### src/rtl/alarm_pkg.sv
`default_nettype none
// ============================================================================
// Module  : alarm_pkg
// Brief   : Shared field offsets and FSM state encoding for the alarm trigger.
// Revision: 1.0
// ============================================================================
package alarm_pkg;

    localparam int ON_BIT  = 15;
    localparam int DAY_HI  = 14;
    localparam int DAY_LO  = 12;
    localparam int HOUR_HI = 11;
    localparam int HOUR_LO = 7;
    localparam int MT_HI   = 6;
    localparam int MT_LO   = 4;
    localparam int MO_HI   = 3;
    localparam int MO_LO   = 0;

    typedef enum logic [1:0] {
        IDLE    = 2'd0,
        RINGING = 2'd1,
        SNOOZE  = 2'd2
    } alarm_state_t;

endpackage
`default_nettype wire

### src/rtl/rise_detect_module.sv
`default_nettype none
// ============================================================================
// Module  : rise_detect_module
// Brief   : Registered-history rising-edge detector with a selectable reset value.
// Revision: 1.0
// ============================================================================
module rise_detect_module #(
    parameter logic RESET_VAL = 1'b0
) (
    input  logic clk,
    input  logic rst_n,
    input  logic din,
    output logic pulse
);

    logic din_d;

    // A reset value of 1 masks an input that is already high when reset releases
    always_ff @(posedge clk or negedge rst_n) begin
        if (!rst_n) begin
            din_d <= RESET_VAL;
        end else begin
            din_d <= din;
        end
    end

    assign pulse = din & ~din_d;

endmodule
`default_nettype wire

### src/rtl/alarm_trigger_module.sv
`default_nettype none
// ============================================================================
// Module  : alarm_trigger_module
// Brief   : Alarm match detection, ringing, snooze and auto-stop control.
// Revision: 1.0
// ============================================================================
module alarm_trigger_module #(
    parameter int SNOOZE_MIN   = 5,
    parameter int MAX_SNOOZE   = 3,
    parameter int RING_SEC     = 60,
    parameter int DAY_MATCH_EN = 1
) (
    input  logic        CLK,
    input  logic        CLEAR_N,
    input  logic [15:0] STO,
    input  logic [14:0] CTI,
    input  logic        TICK_SEC,
    input  logic        TICK_MIN,
    input  logic        SNOOZE,
    input  logic        STOP,
    output logic        BUZZ,
    output logic        SNOOZING,
    output logic [2:0]  SNOOZE_CNT,
    output logic        MISSED
);

    import alarm_pkg::*;

    localparam logic [3:0] SNZ_LOAD  = 4'(SNOOZE_MIN);
    localparam logic [2:0] SNZ_LIMIT = 3'(MAX_SNOOZE);
    localparam logic [7:0] RING_LAST = 8'(RING_SEC - 1);

    logic match;
    logic day_ok;
    logic fire;
    logic snz_p;
    logic stop_p;
    logic armed;

    alarm_state_t state;
    alarm_state_t state_nxt;
    logic [7:0]   ring_cnt;
    logic [7:0]   ring_cnt_nxt;
    logic [3:0]   snz_timer;
    logic [3:0]   snz_timer_nxt;
    logic [2:0]   snz_cnt_nxt;
    logic         missed_nxt;

    assign armed  = STO[ON_BIT];
    assign day_ok = (DAY_MATCH_EN == 0) || (CTI[DAY_HI:DAY_LO] == STO[DAY_HI:DAY_LO]);
    assign match  = armed && (CTI[HOUR_HI:MO_LO] == STO[HOUR_HI:MO_LO]) && day_ok;

    rise_detect_module #(.RESET_VAL(1'b1)) u_match_rise (
        .clk   (CLK),
        .rst_n (CLEAR_N),
        .din   (match),
        .pulse (fire)
    );

    rise_detect_module #(.RESET_VAL(1'b1)) u_snooze_rise (
        .clk   (CLK),
        .rst_n (CLEAR_N),
        .din   (SNOOZE),
        .pulse (snz_p)
    );

    rise_detect_module #(.RESET_VAL(1'b1)) u_stop_rise (
        .clk   (CLK),
        .rst_n (CLEAR_N),
        .din   (STOP),
        .pulse (stop_p)
    );

    // Outputs are registered from the next-state decode so they track state exactly
    always_ff @(posedge CLK or negedge CLEAR_N) begin
        if (!CLEAR_N) begin
            state      <= IDLE;
            ring_cnt   <= 8'd0;
            snz_timer  <= 4'd0;
            SNOOZE_CNT <= 3'd0;
            BUZZ       <= 1'b0;
            SNOOZING   <= 1'b0;
            MISSED     <= 1'b0;
        end else begin
            state      <= state_nxt;
            ring_cnt   <= ring_cnt_nxt;
            snz_timer  <= snz_timer_nxt;
            SNOOZE_CNT <= snz_cnt_nxt;
            BUZZ       <= (state_nxt == RINGING);
            SNOOZING   <= (state_nxt == alarm_pkg::SNOOZE);
            MISSED     <= missed_nxt;
        end
    end

    always_comb begin
        state_nxt     = state;
        ring_cnt_nxt  = ring_cnt;
        snz_timer_nxt = snz_timer;
        snz_cnt_nxt   = SNOOZE_CNT;
        missed_nxt    = 1'b0;
        case (state)
            IDLE: begin
                if (fire) begin
                    state_nxt    = RINGING;
                    ring_cnt_nxt = 8'd0;
                    snz_cnt_nxt  = 3'd0;
                end
            end
            RINGING: begin
                if (!armed || stop_p) begin
                    state_nxt = IDLE;
                end else if (snz_p && (SNOOZE_CNT < SNZ_LIMIT)) begin
                    state_nxt     = alarm_pkg::SNOOZE;
                    snz_timer_nxt = SNZ_LOAD;
                    snz_cnt_nxt   = SNOOZE_CNT + 3'd1;
                end else if (TICK_SEC) begin
                    if (ring_cnt == RING_LAST) begin
                        state_nxt  = IDLE;
                        missed_nxt = 1'b1;
                    end else begin
                        ring_cnt_nxt = ring_cnt + 8'd1;
                    end
                end
            end
            alarm_pkg::SNOOZE: begin
                if (!armed || stop_p) begin
                    state_nxt = IDLE;
                end else if (TICK_MIN) begin
                    if (snz_timer == 4'd1) begin
                        state_nxt    = RINGING;
                        ring_cnt_nxt = 8'd0;
                    end else begin
                        snz_timer_nxt = snz_timer - 4'd1;
                    end
                end
            end
            default: begin
                state_nxt = IDLE;
            end
        endcase
    end

endmodule
`default_nettype wire

### config.mk
export PLATFORM = asap7
export DESIGN_NAME = alarm_trigger_module
export DESIGN_NICKNAME = d
export VERILOG_FILES = /design/src/rtl/alarm_pkg.sv /design/src/rtl/rise_detect_module.sv /design/src/rtl/alarm_trigger_module.sv
export SDC_FILE = /design/constraint.sdc
export NUM_CORES = 1
export LEC_CHECK = 0
export BUFFER_PORTS_ARGS = -buffer_cell BUFx2_ASAP7_75t_R
export CAP_MARGIN = 25
export CORE_MARGIN = 2
export CORE_UTILIZATION = 56
export CORNER = BC
export CTS_CLUSTER_SIZE = 24
export DETAILED_ROUTE_END_ITERATION = 10
export GPL_TIMING_DRIVEN = 0
export PLACE_DENSITY = 0.91
export RECOVER_POWER = 50
export SYNTH_ARGS = -nofsm -noshare
export SYNTH_HDL_FRONTEND = slang
export SYNTH_SLANG_ARGS = --single-unit
### constraint.sdc
# times in ps, capacitances in fF
create_clock -name CLK -period 420 [get_ports CLK]
set_input_delay 84 -clock CLK [delete_from_list [all_inputs] [get_ports CLK]]
set_output_delay 84 -clock CLK [all_outputs]
set_load 3 [all_outputs]
# Word level (Yosys, flattened, before mapping)
# Index checks and enable logic that the tools add are counted.
[totals]
regBits = 23
latch_bits = 0
ram_bits = 0
romBits = 0
input_bits = 37
out_inout_bits = 6
memories = 0
[op_classes]
add_sub_neg = 3
multipliers = 0
div = 0
order_cmp = 1
n_eq_ne = 18
n_shift = 0
mux = 33
bitwise_logic = 6
n_reduce_logical = 12
[ops]
columns = ["cell", "count"]
rows = [
  ["two-way mux 8 bit", 8],
  ["one-hot mux 8 bit (3 select lines)", 1],
  ["two-way mux 4 bit", 5],
  ["!= test 2 bit, second input constant", 10],
  ["two-way mux 2 bit", 8],
  ["== test 12 bit", 1],
  ["two-way mux 3 bit", 3],
  ["AND reduction 9 bit", 1],
  ["adder 8 x 1 -> 8 bit, second input constant", 1],
  ["== test 8 x 6 -> 1 bit, second input constant", 1],
  ["one-hot mux 4 bit (2 select lines)", 1],
  ["one-hot mux 2 bit (3 select lines)", 1],
  ["one-hot mux 3 bit (2 select lines)", 1],
  ["AND reduction 6 bit", 1],
  ["two-way mux 1 bit", 5],
  ["== test 2 x 1 -> 1 bit, second input constant", 2],
  ["== test 2 bit, second input constant", 2],
  ["== test 4 x 1 -> 1 bit, second input constant", 1],
  ["AND reduction 4 bit", 1],
  ["nonzero test 2 bit", 2],
  ["subtractor 4 x 1 -> 4 bit, second input constant", 1],
  ["adder 3 x 1 -> 3 bit, second input constant", 1],
  ["bitwise AND 1 bit", 3],
  ["== test 3 bit", 1],
  ["7 further kinds", 11],
]

# Logic depth before layout (Yosys ltp)
[logic_depth]
depth_word = 7
mapped_depth = 6
mapped_depth_nobuf = 6

# Hierarchy
# Synthesis repeated with hierarchy kept, for this count alone.
[hier_totals]
cells_unflattened = 169
hier_area_um2 = 22.789
[modules_own_cells]
columns = ["module", "instances", "cells_per_inst", "area_each_um2", "seq_area_each_um2"]
rows = [
  ["alarm_trigger_module", 1, 160, 21.083, 6.823],
  ["rise_detect_module", 3, 3, 0.569, 0.379],
]

# Worst setup path before layout
# Ideal clock, no wire load.
[synth_path]
kind = "in2reg"
startpoint = "input port SNOOZE"
endpoint = "register ring_cnt[7]"
setup_time_ps = 14.8
arrival_ps = 206.9
t_required_ps = 405.2
slack_ps = 198.2
stages = 6
path_cell_list = "OA211x2 NAND2x1 AND3x1 AND3x2 AND2x2 AO221x2"
[synth_between]
elab_chain_cells = 4
[synth_rtl]
columns = ["element", "line", "source"]
rows = [
  ["start, declared", "alarm_trigger_module.sv:19", "input logic SNOOZE,"],
  ["bitwise AND 1 bit", "rise_detect_module.sv:27", "assign pulse = din & ~din_d;"],
  ["logical AND 1 bit", "alarm_trigger_module.sv:112", "end else if (snz_p && (SNOOZE_CNT < SNZ_LIMIT)) begin"],
  ["!= test 2 bit (no line)", "--", ""],
  ["AND reduction 9 bit (no line)", "--", ""],
  ["end signal, assigned", "alarm_trigger_module.sv:86", "ring_cnt <= ring_cnt_nxt;"],
  ["end, declared", "alarm_trigger_module.sv:42", "logic [7:0] ring_cnt;"],
]
# No other way between the ends.
# A chain may end at the register's enable or synchronous reset.

# Worst setup path in the final report
[layout_path]
startpoint = "register SNOOZING"
endpoint = "output port SNOOZING"
[layout_rtl]
columns = ["element", "line", "source"]
rows = [
  ["start, declared", "alarm_trigger_module.sv:22", "output logic SNOOZING,"],
  ["start signal, assigned", "alarm_trigger_module.sv:90", "SNOOZING <= (state_nxt == alarm_pkg::SNOOZE);"],
]
# No word-level cell between the ends.

==> impl_metrics.ini <==
[yosys]
synth_ff_type = DFFASRHQNx1
synth_seq_area_share = 0.3850
yosys_warnings = 1
synth_common_cells = INVx1, DFFASRHQNx1, AND2x2
synth.distinct_cells = 31
yosys.area.top_type = DFFASRHQNx1
async_flop_share = 1.000
synth_area_leaders = DFFASRHQNx1, AO221x2, AND2x2, INVx1, AND3x1
syn_area_per_cell_um2 = 0.1416
synth_area_um2 = 20.67
ys_seq_elements = 21
synth_top_area_share = 0.3850
synthCells = 146
synth_most_common_cell = INVx1

[clock_tree]
cts_resized = 0
cts.sinks = 21
clock_latency_ps = 37
cts_hold_buf = 0
path_clk_slew_ps = 30
root_buffer = BUFx2
cts_made_buffers = 3
h-tree-depth = 1
tritoncts = built
postCtsSetupBuffers = 0
cts_buffer_depth = 2

[timing]
maxSlewViolCount = 0
fin_crit_sh = 0.5395
clock-skew-final_ps = 3.940
period_needed_ps = 226.6
worstMarginPinSlew_ps = 72.62
rsz0062_at_grt = false
setup_violations = 0
setup_tns_ps = 0
max_freq_mhz = 4413
hold_viol = 0
relSlewSlack = 0.7731

[layout]
syn2layout_area_growth_pct = 25.60
drive_gt1_frac = 0.4292
num-nets-final = 250
stdcell_count = 254
antenna_cells = 0

[setup_path]
path_depth = 2
timing.rr.end = snz_timer[2]
cp.arrival_ps = 143
startpoint = SNOOZING
crit_chain = INVx1, BUFx2
path_buf_inv = 2
max_stage_delay_ps = 59
crit_fanout = 5
reg2reg_depth = 6
r2r_slack_ps = 216
end_kind = output pin
cp_top_family = flip-flops
path_class = reg2out
reg2reg_from = state[0]
endpoint = SNOOZING
crit_required_ps = 336
worst_path_max_delay_cell = DFFASRHQNx1
worstSetupStartpointType = register

[detailed_routing]
wl_m2_um = 134
num_vias = 1647
wl_m3_um = 219
drtIter0Drc = 20
drtPass1Iterations = 3
via_per_inst = 6.484
drt-total-wl_um = 456
m4_length_um = 56
post_drt_wl_per_cell_um = 1.795
drtAntennaViolNets = 0
drcViolationCount = 0

[placement]
hpwl_um = 390.3
dp_cells = 250
numPortBuffers = 42
place_congestion = 0.5286

[floorplanning]
dieArea_um2 = 101.5
die_x_um = 10.08
start_util = 0.6083
coreArea_um2 = 33.99
die-height_um = 10.08
ioPinCount = 43
rows = 21

[power_and_ir_drop]
power.total_uw = 104.3
ir_worst_vdd_uv = 1308
power_leakage_uw = 0.01365
powerDensity_nw_per_um2 = 4016

[global_routing]
grt_pass1_vias = 1613
grtUsageTotal = 0.05630
grt_max_degree = 22
grt_overflow = 0
grt_first_pass_wirelength_um = 736

[min_path]
hp-class = reg2reg

[flow_run]
maxCapViolCount = 0

[outcome]
run_status = finished clean
## cell families after synthesis
family          Yosys count  synth area share
simple gates             53            0.2638
compound gates           36            0.2200
xor+xnor                  9           0.07264
buf+inv                  26           0.05642
flops                    21            0.3850
other cells               1          0.002116
## layout make-up
cell class                 count  area (um^2)
clock buffer                   3       0.2187
multi-input combinational     98        11.33
tie                           21       0.9185
fill                         169        8.019
tap                           42        1.225
inverter                      26        1.166
clock inverter                 1      0.08748
sequential                    21        7.961
timing repair buffer          42        3.062
## state kept, by name, indices dropped and copies added, names as in the netlist
register / flops
MISSED: 1
SNOOZE_CNT: 3
SNOOZING: 1
ring_cnt: 8
snz_timer: 4
state: 1
u_match_rise.din_d: 1
u_snooze_rise.din_d: 1
u_stop_rise.din_d: 1
## worst register-to-register path: stages, from the launching register on
cell and delay, ps:
DFFASRHQNx1 60, INVx3 15, AND2x4 21, AND4x2 38, OA21x2 29, AO21x1 15
OA21x2 16
## metrics by stage
step	hold slack, ps	util	cell area, um^2	worst slack [ps]
finish	41.14	0.7641	25.97	193.4
global route	39.86	0.7641	25.97	188.7
CTS	41.44	0.7692	26.14	194.1
detailed placement	41.45	0.7602	25.84	178.3
global placement	39.99	0.7602	25.84	180.6
floorplan	38.33	-	21.55	198.2
## where the power goes
part | internal (uW) | leakage (uW) | switching, uW
logic | 12.0 | 0.0113 | 10.6
clock network | 11.4 | 0.000196 | 25.6
registers | 44.6 | 0.00218 | 0.180
total | 67.9 | 0.0136 | 36.3
## layout by cell type, fill, tap and decap left out, types with 4 or more instances in the layout
cell type | synthesis | routed
DFFASRHQNx1 | 21 | 21
AND2x2 | 13 | 13
XNOR2x2 | 5 | 5
AO221x2 | 8 | 8
OA21x2 | 4 | 4
BUFx2 | 0 | 45
TIEHIx1 | 1 | 21
INVx1 | 25 | 25
OA211x2 | 4 | 4
AND3x1 | 11 | 11
NOR2x1 | 5 | 5
XNOR2x1 | 4 | 4
NAND2x1 | 6 | 6
AO21x1 | 8 | 8
## per-layer routing
metal  GRT usage  vias up  part of all wire
M7             0        -                 0
M6             0        0                 0
M5       0.02896        0             0.099
M4       0.02735       33              0.12
M3        0.1173      119              0.48
M2        0.1017      873              0.29
M1             -      622                 -
## worst min path at each step
| stage | cells past startpoint | start | end | slack [ps] |
|---|---|---|---|---|
| 3_3_place_gp | 1 | snz_timer[1] | snz_timer[1] | 40 |
| 6_report | 1 | snz_timer[1] | snz_timer[1] | 41 |
| 4_1_cts | 1 | snz_timer[1] | snz_timer[1] | 41 |
| 3_5_place_dp | 1 | snz_timer[1] | snz_timer[1] | 41 |
| 2_1_floorplan | 1 | snz_timer[1] | snz_timer[1] | 38 |
| 5_1_grt | 1 | SNOOZE | u_snooze_rise.din_d | 40 |
No activity file was read; power rests on OpenSTA's default activity.
